File: src/rtl/vga_pkg.sv
// -----------------------------------------------------------------------------
// vga_pkg
//   Shared timing definitions for the VGA raster generator.
//   - Position/colour width macros used by the display path (X_POS_W,
//     Y_POS_W, VGA_RGB_W). They are guarded so a project-wide config.svh can
//     predefine them.
//   - Default 640x480@60 timing, split into horizontal and vertical sets.
//   - vga_timing_t: one axis of timing {active, fp, sync, bp}.
//   - timing_total(): full period of one axis.
//   - cnt_width(): counter width for a modulus, never narrower than 1 bit.
// -----------------------------------------------------------------------------
`timescale 1ns/1ps

`ifndef X_POS_W
`define X_POS_W 10
`endif
`ifndef Y_POS_W
`define Y_POS_W 10
`endif
`ifndef VGA_RGB_W
`define VGA_RGB_W 12
`endif

package vga_pkg;

  // 640x480@60 with a 25.175 MHz pixel clock.
  localparam int unsigned VGA_H_ACTIVE_DEF = 640;
  localparam int unsigned VGA_H_FP_DEF     = 16;
  localparam int unsigned VGA_H_SYNC_DEF   = 96;
  localparam int unsigned VGA_H_BP_DEF     = 48;
  localparam int unsigned VGA_V_ACTIVE_DEF = 480;
  localparam int unsigned VGA_V_FP_DEF     = 10;
  localparam int unsigned VGA_V_SYNC_DEF   = 2;
  localparam int unsigned VGA_V_BP_DEF     = 33;

  typedef struct packed {
    int unsigned active;
    int unsigned fp;
    int unsigned sync;
    int unsigned bp;
  } vga_timing_t;

  localparam vga_timing_t VGA_H_DEFAULT = '{
    active: VGA_H_ACTIVE_DEF, fp: VGA_H_FP_DEF,
    sync:   VGA_H_SYNC_DEF,   bp: VGA_H_BP_DEF
  };
  localparam vga_timing_t VGA_V_DEFAULT = '{
    active: VGA_V_ACTIVE_DEF, fp: VGA_V_FP_DEF,
    sync:   VGA_V_SYNC_DEF,   bp: VGA_V_BP_DEF
  };

  function automatic int unsigned timing_total(input vga_timing_t t);
    return t.active + t.fp + t.sync + t.bp;
  endfunction

  // A modulus of 1 still needs a 1-bit register so the port has a legal range.
  function automatic int unsigned cnt_width(input int unsigned n);
    return (n > 1) ? $clog2(n) : 1;
  endfunction

endpackage

File: src/rtl/vga_timing_gen_if.sv
// -----------------------------------------------------------------------------
// vga_timing_gen_if
//   Raster bundle from the timing generator to the sprite renderers and game
//   logic.
//   master: the timing generator (drives everything)
//   slave : renderers / game logic (observe everything)
//
//   Signals:
//     pixel_tick_o   one-clk strobe per pixel period
//     pixel_x        active column, 0 outside the active region
//     pixel_y        active row, 0 outside the active region
//     display_on_o   current pixel is visible
//     hsync_o        horizontal sync
//     vsync_o        vertical sync
//     vblank_start_o one-clk pulse at the start of vertical blanking
//
//   Handshake: there is no valid/ready pair and no back-pressure; the raster
//   runs freely. pixel_tick_o is the only qualifier: a consumer that works
//   per pixel samples the other signals in a clk where pixel_tick_o=1. All
//   level signals hold for the whole pixel period; vblank_start_o is a single
//   clk wide and coincides with a pixel_tick_o.
// -----------------------------------------------------------------------------
`timescale 1ns/1ps

interface vga_timing_gen_if;

  logic                  pixel_tick_o;
  logic [`X_POS_W-1:0]   pixel_x;
  logic [`Y_POS_W-1:0]   pixel_y;
  logic                  display_on_o;
  logic                  hsync_o;
  logic                  vsync_o;
  logic                  vblank_start_o;

  modport master (
    output pixel_tick_o,
    output pixel_x,
    output pixel_y,
    output display_on_o,
    output hsync_o,
    output vsync_o,
    output vblank_start_o
  );

  modport slave (
    input pixel_tick_o,
    input pixel_x,
    input pixel_y,
    input display_on_o,
    input hsync_o,
    input vsync_o,
    input vblank_start_o
  );

endinterface

File: src/rtl/mod_counter.sv
// -----------------------------------------------------------------------------
// mod_counter
//   Modulo up counter with enable.
//   Parameters:
//     modulus parameter, at least 1; the count runs from 0 to one below it
//   Ports:
//     clk_i   clock
//     rst_i   synchronous active-high reset, clears the count
//     en_i    advance the count this clk
//     cnt_o   current count, cnt_width of the modulus bits
//     wrap_o  en_i in a clk where the count is at its last value (it returns
//             to 0 at the next edge)
// -----------------------------------------------------------------------------
`timescale 1ns/1ps

module mod_counter
  import vga_pkg::*;
#(
  parameter int unsigned MOD = 2
) (
  input  logic                      clk_i,
  input  logic                      rst_i,
  input  logic                      en_i,
  output logic [cnt_width(MOD)-1:0] cnt_o,
  output logic                      wrap_o
);

  localparam int unsigned W = cnt_width(MOD);
  localparam logic [W-1:0] LAST = W'(MOD - 1);

  always_ff @(posedge clk_i) begin
    if (rst_i) begin
      cnt_o <= '0;
    end else if (en_i) begin
      cnt_o <= (cnt_o == LAST) ? '0 : cnt_o + 1'b1;
    end
  end

  // With a modulus of 1 the count is stuck at 0 == LAST, so wrap_o simply
  // follows en_i.
  assign wrap_o = en_i && (cnt_o == LAST);

endmodule

File: src/rtl/vga_timing_gen.sv
// -----------------------------------------------------------------------------
// vga_timing_gen
//   VGA raster generator: pixel-rate strobe, horizontal/vertical counters,
//   HSYNC/VSYNC, display enable, pixel coordinates and a vertical-blank pulse.
//
//   Parameters:
//     H_ACTIVE/H_FP/H_SYNC/H_BP  horizontal timing in pixels
//     V_ACTIVE/V_FP/V_SYNC/V_BP  vertical timing in lines
//     SYNC_POL                   active level of HSYNC/VSYNC (0 = active-low)
//     CLK_DIV                    system clocks per pixel (>= 1)
//
//   Ports:
//     clk_i   system clock, the only clock
//     rst_i   synchronous active-high reset; while high all outputs sit at
//             their idle values (tick 0, coords 0, display off, syncs
//             inactive, no vblank pulse)
//     vga     vga_timing_gen_if.master raster bundle
//
//   Build option:
//     VGA_PIPE_EN  when defined, display_on_o/hsync_o/vsync_o pass through a
//                  register enabled by pixel_tick_o, lagging pixel_x/pixel_y
//                  by one pixel period to line up with a registered RGB stage.
//                  When undefined all outputs describe the same pixel.
// -----------------------------------------------------------------------------
`timescale 1ns/1ps

module vga_timing_gen
  import vga_pkg::*;
#(
  parameter int unsigned H_ACTIVE = VGA_H_ACTIVE_DEF,
  parameter int unsigned H_FP     = VGA_H_FP_DEF,
  parameter int unsigned H_SYNC   = VGA_H_SYNC_DEF,
  parameter int unsigned H_BP     = VGA_H_BP_DEF,
  parameter int unsigned V_ACTIVE = VGA_V_ACTIVE_DEF,
  parameter int unsigned V_FP     = VGA_V_FP_DEF,
  parameter int unsigned V_SYNC   = VGA_V_SYNC_DEF,
  parameter int unsigned V_BP     = VGA_V_BP_DEF,
  parameter bit          SYNC_POL = 1'b0,
  parameter int unsigned CLK_DIV  = 2
) (
  input  logic             clk_i,
  input  logic             rst_i,
  vga_timing_gen_if.master vga
);

  // ---------------------------------------------------------------------------
  // Derived geometry
  // ---------------------------------------------------------------------------
  localparam vga_timing_t H_T = '{active: H_ACTIVE, fp: H_FP, sync: H_SYNC, bp: H_BP};
  localparam vga_timing_t V_T = '{active: V_ACTIVE, fp: V_FP, sync: V_SYNC, bp: V_BP};

  localparam int unsigned H_TOTAL = timing_total(H_T);
  localparam int unsigned V_TOTAL = timing_total(V_T);

  localparam int unsigned DW = cnt_width(CLK_DIV);
  localparam int unsigned HW = cnt_width(H_TOTAL);
  localparam int unsigned VW = cnt_width(V_TOTAL);
  localparam int unsigned XW = `X_POS_W;
  localparam int unsigned YW = `Y_POS_W;

  // Decode thresholds at full counter width so every compare is unsigned
  // and same-sized.
  localparam logic [DW-1:0] DIV_LAST = DW'(CLK_DIV - 1);
  localparam logic [HW-1:0] H_ACT_C  = HW'(H_ACTIVE);
  localparam logic [HW-1:0] HS_FIRST = HW'(H_ACTIVE + H_FP);
  localparam logic [HW-1:0] HS_LAST  = HW'(H_ACTIVE + H_FP + H_SYNC - 1);
  localparam logic [VW-1:0] V_ACT_C  = VW'(V_ACTIVE);
  localparam logic [VW-1:0] VS_FIRST = VW'(V_ACTIVE + V_FP);
  localparam logic [VW-1:0] VS_LAST  = VW'(V_ACTIVE + V_FP + V_SYNC - 1);

  localparam logic SYNC_ON  = SYNC_POL;
  localparam logic SYNC_OFF = ~SYNC_POL;

  // ---------------------------------------------------------------------------
  // Counter chain: divider -> h_cnt -> v_cnt
  // ---------------------------------------------------------------------------
  logic [DW-1:0] div_cnt;
  logic          div_wrap;
  logic [HW-1:0] h_cnt;
  logic          h_wrap;
  logic [VW-1:0] v_cnt;
  logic          v_wrap;
  logic          pixel_tick;
  logic          v_en;

  mod_counter #(.MOD(CLK_DIV)) u_div (
    .clk_i  (clk_i),
    .rst_i  (rst_i),
    .en_i   (1'b1),
    .cnt_o  (div_cnt),
    .wrap_o (div_wrap)
  );

  // The divider's terminal count is the pixel strobe. Masking with rst_i
  // keeps it low while reset is held (with CLK_DIV=1 it would otherwise be
  // stuck high).
  assign pixel_tick = div_wrap && !rst_i;

  mod_counter #(.MOD(H_TOTAL)) u_hcnt (
    .clk_i  (clk_i),
    .rst_i  (rst_i),
    .en_i   (pixel_tick),
    .cnt_o  (h_cnt),
    .wrap_o (h_wrap)
  );

  assign v_en = h_wrap && pixel_tick;

  mod_counter #(.MOD(V_TOTAL)) u_vcnt (
    .clk_i  (clk_i),
    .rst_i  (rst_i),
    .en_i   (v_en),
    .cnt_o  (v_cnt),
    .wrap_o (v_wrap)
  );

  // The end-of-frame wrap can only happen on the last pixel of a line, and
  // the strobe is exactly the divider's terminal count.
  a_frame_wrap: assert property (@(posedge clk_i) disable iff (rst_i)
    v_wrap |-> (h_wrap && pixel_tick));
  a_tick_div: assert property (@(posedge clk_i) disable iff (rst_i)
    div_wrap == (div_cnt == DIV_LAST));

  // ---------------------------------------------------------------------------
  // Decodes from the current counter values
  // ---------------------------------------------------------------------------
  logic          disp_c;
  logic          hs_c;
  logic          vs_c;
  logic          vblank_c;
  logic [XW-1:0] x_c;
  logic [YW-1:0] y_c;

  always_comb begin
    disp_c   = (h_cnt < H_ACT_C) && (v_cnt < V_ACT_C);
    hs_c     = ((h_cnt >= HS_FIRST) && (h_cnt <= HS_LAST)) ? SYNC_ON : SYNC_OFF;
    vs_c     = ((v_cnt >= VS_FIRST) && (v_cnt <= VS_LAST)) ? SYNC_ON : SYNC_OFF;
    // First clk of the first blank line; pixel_tick qualifies it down to one
    // clk even when a pixel lasts several clks.
    vblank_c = pixel_tick && (h_cnt == '0) && (v_cnt == V_ACT_C);
    x_c      = disp_c ? XW'(h_cnt) : '0;
    y_c      = disp_c ? YW'(v_cnt) : '0;
  end

  // ---------------------------------------------------------------------------
  // Optional alignment stage for the signals that travel with RGB
  // ---------------------------------------------------------------------------
  logic disp_src;
  logic hs_src;
  logic vs_src;

`ifdef VGA_PIPE_EN
  logic disp_q;
  logic hs_q;
  logic vs_q;

  // Loads on the strobe, so the stage output changes on the same edge as the
  // counters and holds the previous pixel's decode for a full pixel period.
  always_ff @(posedge clk_i) begin
    if (rst_i) begin
      disp_q <= 1'b0;
      hs_q   <= SYNC_OFF;
      vs_q   <= SYNC_OFF;
    end else if (pixel_tick) begin
      disp_q <= disp_c;
      hs_q   <= hs_c;
      vs_q   <= vs_c;
    end
  end

  assign disp_src = disp_q;
  assign hs_src   = hs_q;
  assign vs_src   = vs_q;
`else
  assign disp_src = disp_c;
  assign hs_src   = hs_c;
  assign vs_src   = vs_c;
`endif

  // ---------------------------------------------------------------------------
  // Outputs. rst_i overrides directly so the idle values appear in the same
  // clk reset is raised, not one edge later.
  // ---------------------------------------------------------------------------
  assign vga.pixel_tick_o   = pixel_tick;
  assign vga.pixel_x        = rst_i ? '0 : x_c;
  assign vga.pixel_y        = rst_i ? '0 : y_c;
  assign vga.display_on_o   = !rst_i && disp_src;
  assign vga.hsync_o        = rst_i ? SYNC_OFF : hs_src;
  assign vga.vsync_o        = rst_i ? SYNC_OFF : vs_src;
  assign vga.vblank_start_o = vblank_c;

endmodule
File: src/flat_wrapper.sv
// flat-port wrapper written by rule: the top's interface ports become plain ports
module vga_timing_gen_flat import vga_pkg::*;
#(
  parameter int unsigned H_ACTIVE = VGA_H_ACTIVE_DEF,
  parameter int unsigned H_FP     = VGA_H_FP_DEF,
  parameter int unsigned H_SYNC   = VGA_H_SYNC_DEF,
  parameter int unsigned H_BP     = VGA_H_BP_DEF,
  parameter int unsigned V_ACTIVE = VGA_V_ACTIVE_DEF,
  parameter int unsigned V_FP     = VGA_V_FP_DEF,
  parameter int unsigned V_SYNC   = VGA_V_SYNC_DEF,
  parameter int unsigned V_BP     = VGA_V_BP_DEF,
  parameter bit          SYNC_POL = 1'b0,
  parameter int unsigned CLK_DIV  = 2
)
  (clk_i, rst_i, vga_pixel_tick_o, vga_pixel_x, vga_pixel_y, vga_display_on_o, vga_hsync_o, vga_vsync_o, vga_vblank_start_o);
  vga_timing_gen_if vga_i ();
  input  logic clk_i;
  input  logic rst_i;
  output wire logic [$bits(vga_i.pixel_tick_o)-1:0] vga_pixel_tick_o;
  output wire logic [$bits(vga_i.pixel_x)-1:0] vga_pixel_x;
  output wire logic [$bits(vga_i.pixel_y)-1:0] vga_pixel_y;
  output wire logic [$bits(vga_i.display_on_o)-1:0] vga_display_on_o;
  output wire logic [$bits(vga_i.hsync_o)-1:0] vga_hsync_o;
  output wire logic [$bits(vga_i.vsync_o)-1:0] vga_vsync_o;
  output wire logic [$bits(vga_i.vblank_start_o)-1:0] vga_vblank_start_o;
  assign vga_pixel_tick_o = vga_i.pixel_tick_o;
  assign vga_pixel_x = vga_i.pixel_x;
  assign vga_pixel_y = vga_i.pixel_y;
  assign vga_display_on_o = vga_i.display_on_o;
  assign vga_hsync_o = vga_i.hsync_o;
  assign vga_vsync_o = vga_i.vsync_o;
  assign vga_vblank_start_o = vga_i.vblank_start_o;
  vga_timing_gen #(.H_ACTIVE(H_ACTIVE), .H_FP(H_FP), .H_SYNC(H_SYNC), .H_BP(H_BP), .V_ACTIVE(V_ACTIVE), .V_FP(V_FP), .V_SYNC(V_SYNC), .V_BP(V_BP), .SYNC_POL(SYNC_POL), .CLK_DIV(CLK_DIV)) u_core (.clk_i(clk_i), .rst_i(rst_i), .vga(vga_i));
endmodule
File: config.mk
export PLATFORM = asap7
export DESIGN_NAME = vga_timing_gen_flat
export DESIGN_NICKNAME = d
export VERILOG_FILES = /design/src/rtl/vga_pkg.sv /design/src/rtl/vga_timing_gen_if.sv /design/src/rtl/mod_counter.sv /design/src/rtl/vga_timing_gen.sv /design/src/flat_wrapper.sv
export SDC_FILE = /design/constraint.sdc
export NUM_CORES = 1
export LEC_CHECK = 0
export BUFFER_PORTS_ARGS = -buffer_cell BUFx2_ASAP7_75t_R
export CAP_MARGIN = 20
export CORE_ASPECT_RATIO = 0.5
export CORE_MARGIN = 1
export CORE_UTILIZATION = 30
export CORNER = TC
export DETAILED_ROUTE_END_ITERATION = 8
export PLACE_DENSITY = 0.53
export SYNTH_ARGS = -nofsm -noshare
export SYNTH_HDL_FRONTEND = slang
export SYNTH_SLANG_ARGS = --single-unit
File: constraint.sdc
# times in ps, capacitances in fF
create_clock -name clk_i -period 750 [get_ports clk_i]
set_input_delay 150 -clock clk_i [delete_from_list [all_inputs] [get_ports clk_i]]
set_output_delay 150 -clock clk_i [all_outputs]
set_load 2 [all_outputs]
== Word-level counts from Yosys, hierarchy flattened ==
Cells that the tools add are included.
Operators by class
  add/sub/neg operators: 3
  $lt $le $gt $ge: 6
  eq/ne operators: 3
  mux-type cells: 10
  reductions and logical operators: 12
Operators with widths (count)
  2-to-1 mux 10 bit: 6
  adder 10 x 1 -> 10 bit (second input constant): 2
  == test 10 bit (second input constant): 2
  == test 10 x 9 -> 1 bit (second input constant): 1
  greater-or-equal comparator 10 bit (second input constant): 1
  greater-or-equal comparator 10 x 9 -> 1 bit (second input constant): 1
  less-or-equal comparator 10 bit (second input constant): 1
  less-or-equal comparator 10 x 9 -> 1 bit (second input constant): 1
  logical NOT 10 bit: 1
  < comparator 10 bit (second input constant): 1
  < comparator 10 x 9 -> 1 bit (second input constant): 1
  logical AND 1 bit: 9
  2-to-1 mux 1 bit: 4
  OR reduction 2 bit: 1
  adder 1 bit (second input constant): 1
  logical NOT 1 bit: 1
Word-level totals
  flip-flop bits (word level): 21
  input port bits: 2
  output and inout bits: 25
  logic and storage cells: 37

== Depth between registers and ports, before layout ==
Gate-level depths: netlist (run 1).
  depth after elaboration: 4
  mapped depth: 6
  mapped depth without buffers: 4

== Cells and area by module ==
Synthesis (run 1) repeated with hierarchy kept, for this count alone.
Unflattened totals
  cell total of the unflattened synthesis: 171
  area, all modules: 20.368 um2
Modules (own cells, without submodules)
  mod_counter at u_core.u_hcnt: times used 1, cells an instance 58, area an instance 7.392 um2, sequential area each 2.916 um2
  mod_counter at u_core.u_vcnt: times used 1, cells an instance 57, area an instance 7.144 um2, sequential area each 2.916 um2
  vga_timing_gen: times used 1, cells an instance 51, area an instance 5.074 um2, sequential area each 0.000 um2
  mod_counter at u_core.u_div: times used 1, cells an instance 5, area an instance 0.758 um2, sequential area each 0.292 um2

== Worst setup path before layout (run 1) ==
OpenSTA, ideal clock, no wires.
  path kind: in2out
  start: in rst_i
  end: out vga_vblank_start_o
  arrival time: 280.4 ps
  required time: 600.0 ps
  path slack: 319.6 ps
  stages on the path: 4
  buffers on the path: 1
  path through: BUFx3 -> INVx1 -> AND5x1 -> AND4x1
On the way
  word-level cells in the longest chain between the ends: 4
RTL lines
  start, declared: RTL line flat_wrapper.sv:18  | input logic rst_i;
  logical NOT 1 bit: RTL line vga_timing_gen.sv:97  | assign pixel_tick = div_wrap && !rst_i;
  logical AND 1 bit: RTL line vga_timing_gen.sv:97
  logical AND 1 bit (2 in a row): RTL line vga_timing_gen.sv:140  | vblank_c = pixel_tick && (h_cnt == '0) && (v_cnt == V_ACT_C);
  end, declared: RTL line flat_wrapper.sv:25  | output wire logic [$bits(vga_i.vblank_start_o)-1:0] vga_vblank_start_o;
Every way passes these cells.

== Worst setup path in the final report (run 1) ==
  start: reg u_core.u_vcnt.cnt_o[7]
  end: out vga_pixel_x[3]
On the way
  word-level cells in the longest chain between the ends: 4
RTL lines
  start, declared: RTL line mod_counter.sv:24  | output logic [cnt_width(MOD)-1:0] cnt_o,
  start signal, assigned: RTL line mod_counter.sv:35  | cnt_o <= (cnt_o == LAST) ? '0 : cnt_o + 1'b1;
  < comparator 10 x 9 -> 1 bit: RTL line vga_timing_gen.sv:135  | disp_c = (h_cnt < H_ACT_C) && (v_cnt < V_ACT_C);
  logical AND 1 bit: RTL line vga_timing_gen.sv:135
  2-to-1 mux 10 bit: RTL line vga_timing_gen.sv:141  | x_c = disp_c ? XW'(h_cnt) : '0;
  2-to-1 mux 10 bit: RTL line vga_timing_gen.sv:185  | assign vga.pixel_x = rst_i ? '0 : x_c;
  end, declared: RTL line flat_wrapper.sv:20  | output wire logic [$bits(vga_i.pixel_x)-1:0] vga_pixel_x;
Every way passes these cells.

==> results.json, run 1 <==
{
  "status": "finished clean",
  "power_switching_w": 0.0000140,
  "core-area_um2": 66.7,
  "grtUsagem2_pct": 10.8,
  "post-route-cell-area_um2": 22.7,
  "gr-usage-m4_pct": 1.51,
  "drtIter0Drc": 31,
  "grt_pass1_wl_um": 674,
  "grt_util_m3_pct": 9.50,
  "switching_share_pct": 22.7,
  "cellPowerDensity_nw_per_um2": 2730,
  "rsz0062_at_grt": "false",
  "power.share.sequential_pct": 55.5,
  "finalCritPeriodShare_pct": 69.3,
  "insertion_delay_ps": 53,
  "cp_slowest_cell": "OR4x1",
  "worstPathRequired_ps": 600,
  "min_period_ps": 520,
  "start_util_pct": 31.4,
  "final_cell_mix": "NOR2x1 (26), BUFx2 (25), DFFHQNx1 (21)",
  "synth-seq-cells": 21,
  "worstPathMaxFanout": 20,
  "cts-root-buf": "BUFx4",
  "place_ws_ps": 242,
  "cts-resized-gates": 0,
  "cpMostUsedCell": "OR4x1",
  "grt_pass1_vias": 1381,
  "area_growth_syn_to_layout_pct": 8.14,
  "syn-num-nets": 172,
  "ys_types": 28,
  "crit_path_cell_trace": "OR4x1 > INVx1 > OR4x1 > NOR2x1 > BUFx2",
  "num_rows": 21,
  "cts.clk_slew.worst_paths_ps": 24,
  "gr-total-overflow": 0,
  "drive_gt1_share_pct": 29.1,
  "worst_slack_ps": 230,
  "postCtsSetupBuffers": 0,
  "clk_path_buf_depth": 2,
  "cap_violations": 0,
  "finalPower_w": 0.0000618,
  "drcViolationCount": 0,
  "drt_pass1_iterations": 2,
  "vdd_ir_drop_max_mv": 0.888,
  "fin_skew_ps": 2.60,
  "syn-cell-area_um2": 21.0,
  "cp_slowest_stage_delay_ps": 103,
  "htreeDepth": 1,
  "yosysSeqAreaShare_pct": 29.2,
  "drt-total-wl_um": 419,
  "fin_nets": 182,
  "layout_commonest_cell": "NOR2x1",
  "p_leak_nw": 19.5,
  "power_frac_comb_pct": 6.3,
  "grt_max_degree": 21,
  "critical_path.top_delay_family": "simple AND/OR/NAND/NOR gates",
  "gr-max-usage-layer": "M2",
  "clock-sinks": 21,
  "cts_made_buffers": 3,
  "diodes": 0,
  "maxSlewViolCount": 0,
  "min_path_type": "reg2reg",
  "place_area_um2": 22.1,
  "cp-start-kind": "flip-flop",
  "crit_buf_inv": 2,
  "clkPwrFrac_pct": 38.2,
  "finalSetupViolCount": 0,
  "vias": 1453,
  "cp.arrival_ps": 370,
  "slew_headroom_pct": 33.8,
  "placed_cells": 217,
  "async_flop_share_pct": 0,
  "fmax_ghz": 1.92,
  "dieArea_um2": 109,
  "power.internal_w": 0.0000478,
  "via_per_inst": 6.57,
  "die_w_um": 13.8,
  "worst_pin_slew_ps": 212,
  "avgSynthCellArea_um2": 0.123,
  "yosysWarnings": 1,
  "cts_tree": "built",
  "dp.final_hpwl_um": 314,
  "port_buffers": 25,
  "route.detailed.wl_per_inst_um": 1.90,
  "ys.flop_type": "DFFHQNx1",
  "instances_no_fill": 221,
  "io_pins": 27,
  "syn_inst": 170,
  "hold_viol_final": 0,
  "final.setup.tns_ps": 0,
  "ctsHoldBuffers": 0,
  "worst_setup_path_end_kind": "output port",
  "die-height_um": 7.91,
  "gr-usage-all-layers_pct": 4.82,
  "drtAntennaViolNets": 0,
  "routabilityCongestion": 0.518,
  "critPathKind": "reg2out"
}
kinds of logic after synthesis:
| logic type | Yosys count | synth area share (%) |
|---|---|---|
| and+or+nand+nor | 93 | 41.9 |
| buffers and inverters | 35 | 12.0 |
| DFF | 21 | 29.2 |
| AOI/OAI and AO/OA | 17 | 14.3 |
| xor gates and xnor gates | 3 | 2.30 |
| other | 1 | 0.209 |
metal layers:
metal	vias to the layer above	wire length [µm]
M5	0	15
M4	21	20
M3	55	197
M2	781	186
M6	0	0
M7	-	0
M1	596	-
metrics by stage:
| step | hold slack (ps) | util [%] |
|---|---|---|
| 5_1_grt | 76.6 | 33.9 |
| 2_1_floorplan | 67.9 | - |
| 4_1_cts | 74.5 | 33.9 |
| 3_3_place_gp | 75.7 | 33.2 |
| 6_report | 74.1 | 33.9 |
| 3_5_place_dp | 74.7 | 33.2 |
worst paths after layout:
| path | from | end | slack (ps) | cells after the start |
|---|---|---|---|---|
| max | u_core.u_vcnt.cnt_o[7] | vga_pixel_x[3] | 230 | 5 |
| min | u_core.u_vcnt.cnt_o[8] | u_core.u_vcnt.cnt_o[8] | 74 | 1 |
| max reg2reg | u_core.u_div.cnt_o | u_core.u_hcnt.cnt_o[9] | 460 | 4 |
| min reg2reg | u_core.u_vcnt.cnt_o[8] | u_core.u_vcnt.cnt_o[8] | 74 | 1 |
power groups by stage:
stage               clock network [W]  registers, W   logic (W)
detailed placement                  0     0.0000358  0.00000389
global route                0.0000244     0.0000344  0.00000408
floorplan                           0     0.0000351  0.00000468
finish                      0.0000236     0.0000343  0.00000388
CTS                         0.0000237     0.0000343  0.00000389
global placement                    0     0.0000358  0.00000384
synthesized netlist by cell type (4+ instances only):
cell	number	area, µm²
NAND2x1	9	0.787
BUFx2	13	0.948
AND3x1	9	0.787
AO31x2	4	0.933
NOR2x1	26	2.27
BUFx6f	5	0.729
OR4x1	11	1.12
DFFHQNx1	21	6.12
AND4x1	9	0.919
OR3x1	11	0.962
AND2x2	6	0.525
INVx1	14	0.612
OR2x2	4	0.350
area by class of cell:
class | instances | area [µm²]
Fill cell | 326 | 44.1
Clock buffer | 4 | 0.510
Inverter | 15 | 0.671
Sequential cell | 21 | 6.12
Tie cell | 1 | 0.0437
Timing Repair Buffer | 25 | 1.82
Multi-Input combinational cell | 113 | 12.3
Tap cell | 42 | 1.22
sequential cells by signal, indices dropped and copies added (netlist names):
signal,count
u_core.u_hcnt.cnt_o,10
u_core.u_vcnt.cnt_o,10
u_core.u_div.cnt_o,1
Power figures use the tool's default switching activity.
==> inputs of run 2 (changes only) <==
--- a/config.mk
+++ b/config.mk
@@ -12,7 +12,7 @@
 export CORE_UTILIZATION = 30
 export CORNER = TC
 export DETAILED_ROUTE_END_ITERATION = 8
-export PLACE_DENSITY = 0.53
+export PLACE_DENSITY = 0.54
 export SYNTH_ARGS = -nofsm -noshare
 export SYNTH_HDL_FRONTEND = slang
 export SYNTH_SLANG_ARGS = --single-unit
==> constraint.sdc (replaced) <==
# times in ps, capacitances in fF
create_clock -name clk_i -period 460 [get_ports clk_i]
set_input_delay 92 -clock clk_i [delete_from_list [all_inputs] [get_ports clk_i]]
set_output_delay 92 -clock clk_i [all_outputs]
set_load 2 [all_outputs]
==> run 2 against run 1 <==
  * Combinational power up 71%
  * Sequential power up 64%
  * Wire length down 5.3%
  * Utilization up 0.26 points
  * Largest power group unchanged
  * Die area unchanged
  * Final area up 0.77%
==> results.json, run 2 (synthesis gave the netlist of run 1 again) <==
{
  "vias": 1485,
  "num_rows": 21,
  "drcViolationCount": 0,
  "min_path_type": "in2reg",
  "die_w_um": 13.8,
  "reg_top3": "u_core.u_hcnt.cnt_o: 10 flops, u_core.u_vcnt.cnt_o: 10 flops, u_core.u_div.cnt_o: 1 flops",
  "grt_max_degree": 14,
  "cts_tree": "built",
  "grt_pass1_wl_um": 642,
  "rrSetupSlack_ps": 169,
  "port_buffers": 25,
  "vdd_ir_drop_max_mv": 1.65,
  "status": "finished clean",
  "area_growth_syn_to_layout_pct": 8.98,
  "cap_violations": 0,
  "drt-total-wl_um": 397,
  "die-height_um": 7.91,
  "start_util_pct": 31.4,
  "placed_cells": 219,
  "slew_headroom_pct": 71.0,
  "fin_skew_ps": 3.64,
  "place_area_um2": 22.3,
  "cts.clk_slew.worst_paths_ps": 23,
  "core-area_um2": 66.7,
  "p_leak_nw": 19.7,
  "worstPathMaxFanout": 13,
  "layout_commonest_cell": "NOR2x1",
  "grt_pass1_vias": 1333,
  "postCtsSetupBuffers": 0,
  "clock-sinks": 21,
  "cp-start-kind": "flip-flop",
  "drtIter0Drc": 26,
  "gr-usage-all-layers_pct": 4.62,
  "drive_gt1_share_pct": 29.8,
  "routabilityCongestion": 0.500,
  "worstPathRequired_ps": 368,
  "diodes": 0,
  "crit_path_cell_trace": "OR4x1 > INVx1 > OR4x1 > BUFx3 > NOR2x1 > BUFx2",
  "clk_path_buf_depth": 2,
  "dieArea_um2": 109,
  "via_per_inst": 6.66,
  "htreeDepth": 1,
  "io_pins": 27,
  "critPathKind": "reg2out",
  "finalSetupViolCount": 0,
  "insertion_delay_ps": 54,
  "ctsHoldBuffers": 0,
  "fillers": 338,
  "worst_setup_path_end_kind": "output port",
  "maxSlewViolCount": 0,
  "cts_made_buffers": 3,
  "rsz0062_at_grt": "false",
  "drt_pass1_iterations": 3,
  "cellPowerDensity_nw_per_um2": 4410,
  "finalCritPeriodShare_pct": 94.8,
  "final_cell_mix": "NOR2x1 (26), BUFx2 (25), DFFHQNx1 (21)",
  "drtAntennaViolNets": 0,
  "worst_pin_slew_ps": 92.7,
  "cp_slowest_cell": "DFFHQNx1",
  "cp.arrival_ps": 344,
  "cts-root-buf": "BUFx4",
  "cts-resized-gates": 0,
  "gr-total-overflow": 0,
  "hold_viol_final": 0,
  "cp_slowest_stage_delay_ps": 73,
  "dp.final_hpwl_um": 304,
  "min_period_ps": 436,
  "instances_no_fill": 223,
  "route.detailed.wl_per_inst_um": 1.78,
  "cpMostUsedCell": "OR4x1",
  "final.setup.tns_ps": 0,
  "fmax_ghz": 2.29,
  "post-route-cell-area_um2": 22.8,
  "fin_nets": 184
}
run 2: cell count changes in the layout (fill, tap and decap cells not counted):
cell	delta
BUFx3	+2
run 2: through the flow:
step	util, %	setup slack (ps)	hold slack, ps	power [W]
after global routing	34.2	9.13	66.2	0.000103
after global placement	33.4	81.3	74.3	0.0000649
after detailed placement	33.4	77.5	75.2	0.0000650
after floorplan	-	146	67.9	0.0000649
after CTS	34.2	22.4	65.5	0.000101
final	34.2	23.8	66.7	0.000101
run 2: where the power goes:
part / internal [W] / switching (W) / total [W]
Clock: 0.0000209 / 0.0000171 / 0.0000380
Combinational: 0.00000279 / 0.00000384 / 0.00000664
Sequential: 0.0000545 / 0.00000156 / 0.0000561
Total: 0.0000782 / 0.0000225 / 0.000101
run 2: cell type report:
type                            count  area, µm²  area share (%)
Multi-Input combinational cell    113       12.3            53.7
Sequential cell                    21       6.12            26.8
Timing Repair Buffer               27       2.00            8.75
Tap cell                           42       1.22            5.36
Inverter                           15      0.671            2.94
Clock buffer                        4      0.510            2.23
Tie cell                            1     0.0437           0.192
run 2: routing by layer:
layer | wire (µm) | global-route usage [%] | vias up | share of wire [%]
M1 | - | - | 600 | -
M2 | 177 | 10.3 | 804 | 45
M3 | 178 | 8.74 | 59 | 45
M4 | 22 | 1.80 | 22 | 5.5
M5 | 19 | 1.77 | 0 | 4.8
M6 | 0 | 0 | 0 | 0
M7 | 0 | 0 | - | 0
run 2: worst paths after layout:
kind                                              from                endpoint  cells after the start
worst max register to register      u_core.u_div.cnt_o  u_core.u_hcnt.cnt_o[9]                      4
worst min register to register  u_core.u_vcnt.cnt_o[8]  u_core.u_vcnt.cnt_o[8]                      1
worst min-delay path                             rst_i  u_core.u_vcnt.cnt_o[4]                      2
worst max-delay path            u_core.u_vcnt.cnt_o[7]          vga_pixel_x[9]                      6
run 2: critical path: cells and delay by family, from the launching register on:
family        cells  cell delay (ps)
flops             1               73
simple gates      3              121
buf+inv           3               95
==> inputs of run 3 (changes only) <==
--- a/config.mk
+++ b/config.mk
@@ -5,14 +5,17 @@
 export SDC_FILE = /design/constraint.sdc
 export NUM_CORES = 1
 export LEC_CHECK = 0
+export ABC_CLOCK_PERIOD_IN_PS = 460
 export BUFFER_PORTS_ARGS = -buffer_cell BUFx2_ASAP7_75t_R
 export CAP_MARGIN = 20
 export CORE_ASPECT_RATIO = 0.5
 export CORE_MARGIN = 1
 export CORE_UTILIZATION = 30
 export CORNER = TC
+export CTS_CLUSTER_DIAMETER = 8
 export DETAILED_ROUTE_END_ITERATION = 8
 export PLACE_DENSITY = 0.54
+export REMOVE_ABC_BUFFERS = 1
 export SYNTH_ARGS = -nofsm -noshare
 export SYNTH_HDL_FRONTEND = slang
 export SYNTH_SLANG_ARGS = --single-unit
==> run 3 against run 2 <==
  * Global-route usage is essentially flat
  * Utilization fell by 0.11 points
  * Sequential power barely moved
  * First-iteration DRC count rose by 31%
  * Final area is 0.32% lower
  * Cell count unchanged
  * Combinational power rose by 3.6%
  * Critical path depth unchanged
  * Register-to-register slack barely moved
==> results.json, run 3 (synthesis gave the netlist of run 1 again) <==
{
  "status": "finished clean",
  "utilization_pct": 34.1,
  "vias": 1468,
  "worstPathMaxFanout": 12,
  "clock-sinks": 21,
  "whs_ps": 65.9,
  "htreeDepth": 1,
  "via_per_inst": 6.58,
  "fillers": 328,
  "p_leak_nw": 19.6,
  "postCtsSetupBuffers": 0,
  "cap_violations": 0,
  "die_w_um": 13.8,
  "min_path_type": "in2reg",
  "area_growth_syn_to_layout_pct": 8.63,
  "cts_tree": "built",
  "worstPathRequired_ps": 368,
  "port_buffers": 25,
  "drcViolationCount": 0,
  "cp-start-kind": "flip-flop",
  "diodes": 0,
  "wl_m2_um": 179,
  "fin_skew_ps": 1.31,
  "route.m3.wl_um": 179,
  "cellPowerDensity_nw_per_um2": 4110,
  "maxSlewViolCount": 0,
  "drt_pass1_iterations": 2,
  "final.setup.tns_ps": 0,
  "hold_viol_final": 0,
  "finalPower_w": 0.0000935,
  "fmax_ghz": 2.32,
  "final_cell_mix": "NOR2x1 (26), BUFx2 (26), DFFHQNx1 (21)",
  "dp.final_hpwl_um": 297,
  "insertion_delay_ps": 52,
  "reg_top3": "u_core.u_hcnt.cnt_o: 10 flops, u_core.u_vcnt.cnt_o: 10 flops, u_core.u_div.cnt_o: 1 flops",
  "fin_nets": 184,
  "grt_max_degree": 14,
  "clk_path_buf_depth": 2,
  "vdd_ir_drop_max_mv": 1.15,
  "critPathKind": "reg2out",
  "grt_pass1_wl_um": 650,
  "cp.arrival_ps": 338,
  "worst_pin_slew_ps": 98.1,
  "core-area_um2": 66.7,
  "drtAntennaViolNets": 0,
  "place_area_um2": 22.4,
  "ctsHoldBuffers": 0,
  "dieArea_um2": 109,
  "cts_made_buffers": 3,
  "post-route-cell-area_um2": 22.8,
  "routabilityCongestion": 0.498,
  "grt_pass1_vias": 1350,
  "finalCritPeriodShare_pct": 93.5,
  "rsz0062_at_grt": "false",
  "route.detailed.wl_per_inst_um": 1.81,
  "gr-usage-all-layers_pct": 4.60,
  "start_util_pct": 31.4,
  "cts.clk_slew.worst_paths_ps": 24,
  "io_pins": 27,
  "min_period_ps": 430,
  "slew_headroom_pct": 69.4,
  "num_rows": 21,
  "die-height_um": 7.91,
  "wl_m4_um": 21,
  "seq_area_um2": 6.12,
  "cts-root-buf": "BUFx4",
  "multiInputGateArea_um2": 12.3,
  "worst_setup_path_end_kind": "output port",
  "finalSetupViolCount": 0,
  "drtIter0Drc": 34,
  "gr-total-overflow": 0,
  "drive_gt1_share_pct": 29.8,
  "drt-total-wl_um": 404,
  "cts-resized-gates": 0
}
-- run 3: cell types whose count changed in the layout (fill, tap and decap cells not counted) --
cell,change
BUFx3,-1
BUFx10,-1
BUFx2,+1
BUFx6f,+1
-- run 3: critical path, cell delays in order (launching register included) --
cell	delay [ps]
DFFHQNx1	75
OR4x1	54
INVx1	16
OR4x1	57
BUFx6f	41
NOR2x1	13
BUFx2	26
-- run 3: final cells by class --
cell class,instances,share of cell area [%]
Tap cell,42,5.38
Timing Repair Buffer,27,9.03
Tie cell,1,0.192
Multi-Input combinational cell,113,53.9
Sequential cell,21,26.9
Clock buffer,4,1.67
Inverter,15,2.95
-- run 3: report_power, final --
part | internal, W | switching [W] | total [W]
sequential | 0.0000545 | 0.00000145 | 0.0000560
clock | 0.0000140 | 0.0000167 | 0.0000307
combinational | 0.00000293 | 0.00000394 | 0.00000688
-- run 3: through the flow --
stage / std cells / worst slack [ps]
global placement: 219 / 83.4
floorplan: 150 / 103
global route: 223 / 17.7
detailed placement: 219 / 79.7
finish: 223 / 29.7
CTS: 223 / 29.0
-- run 3: metal layers --
layer | up-vias | GRT usage, % | share of wire (%)
M7 | - | 0 | 0
M6 | 0 | 0 | 0
M5 | 0 | 1.64 | 5.7
M4 | 23 | 1.37 | 5.2
M3 | 53 | 8.77 | 44
M2 | 792 | 10.7 | 44
M1 | 600 | - | -
-- run 3: final timing paths --
check	start	slack (ps)	endpoint	depth (start not counted)
setup / recovery	u_core.u_vcnt.cnt_o[7]	30	vga_pixel_y[3]	6
hold / removal	rst_i	66	u_core.u_vcnt.cnt_o[4]	2
setup reg to reg	u_core.u_div.cnt_o	169	u_core.u_hcnt.cnt_o[9]	4
hold reg to reg	u_core.u_vcnt.cnt_o[8]	75	u_core.u_vcnt.cnt_o[8]	1
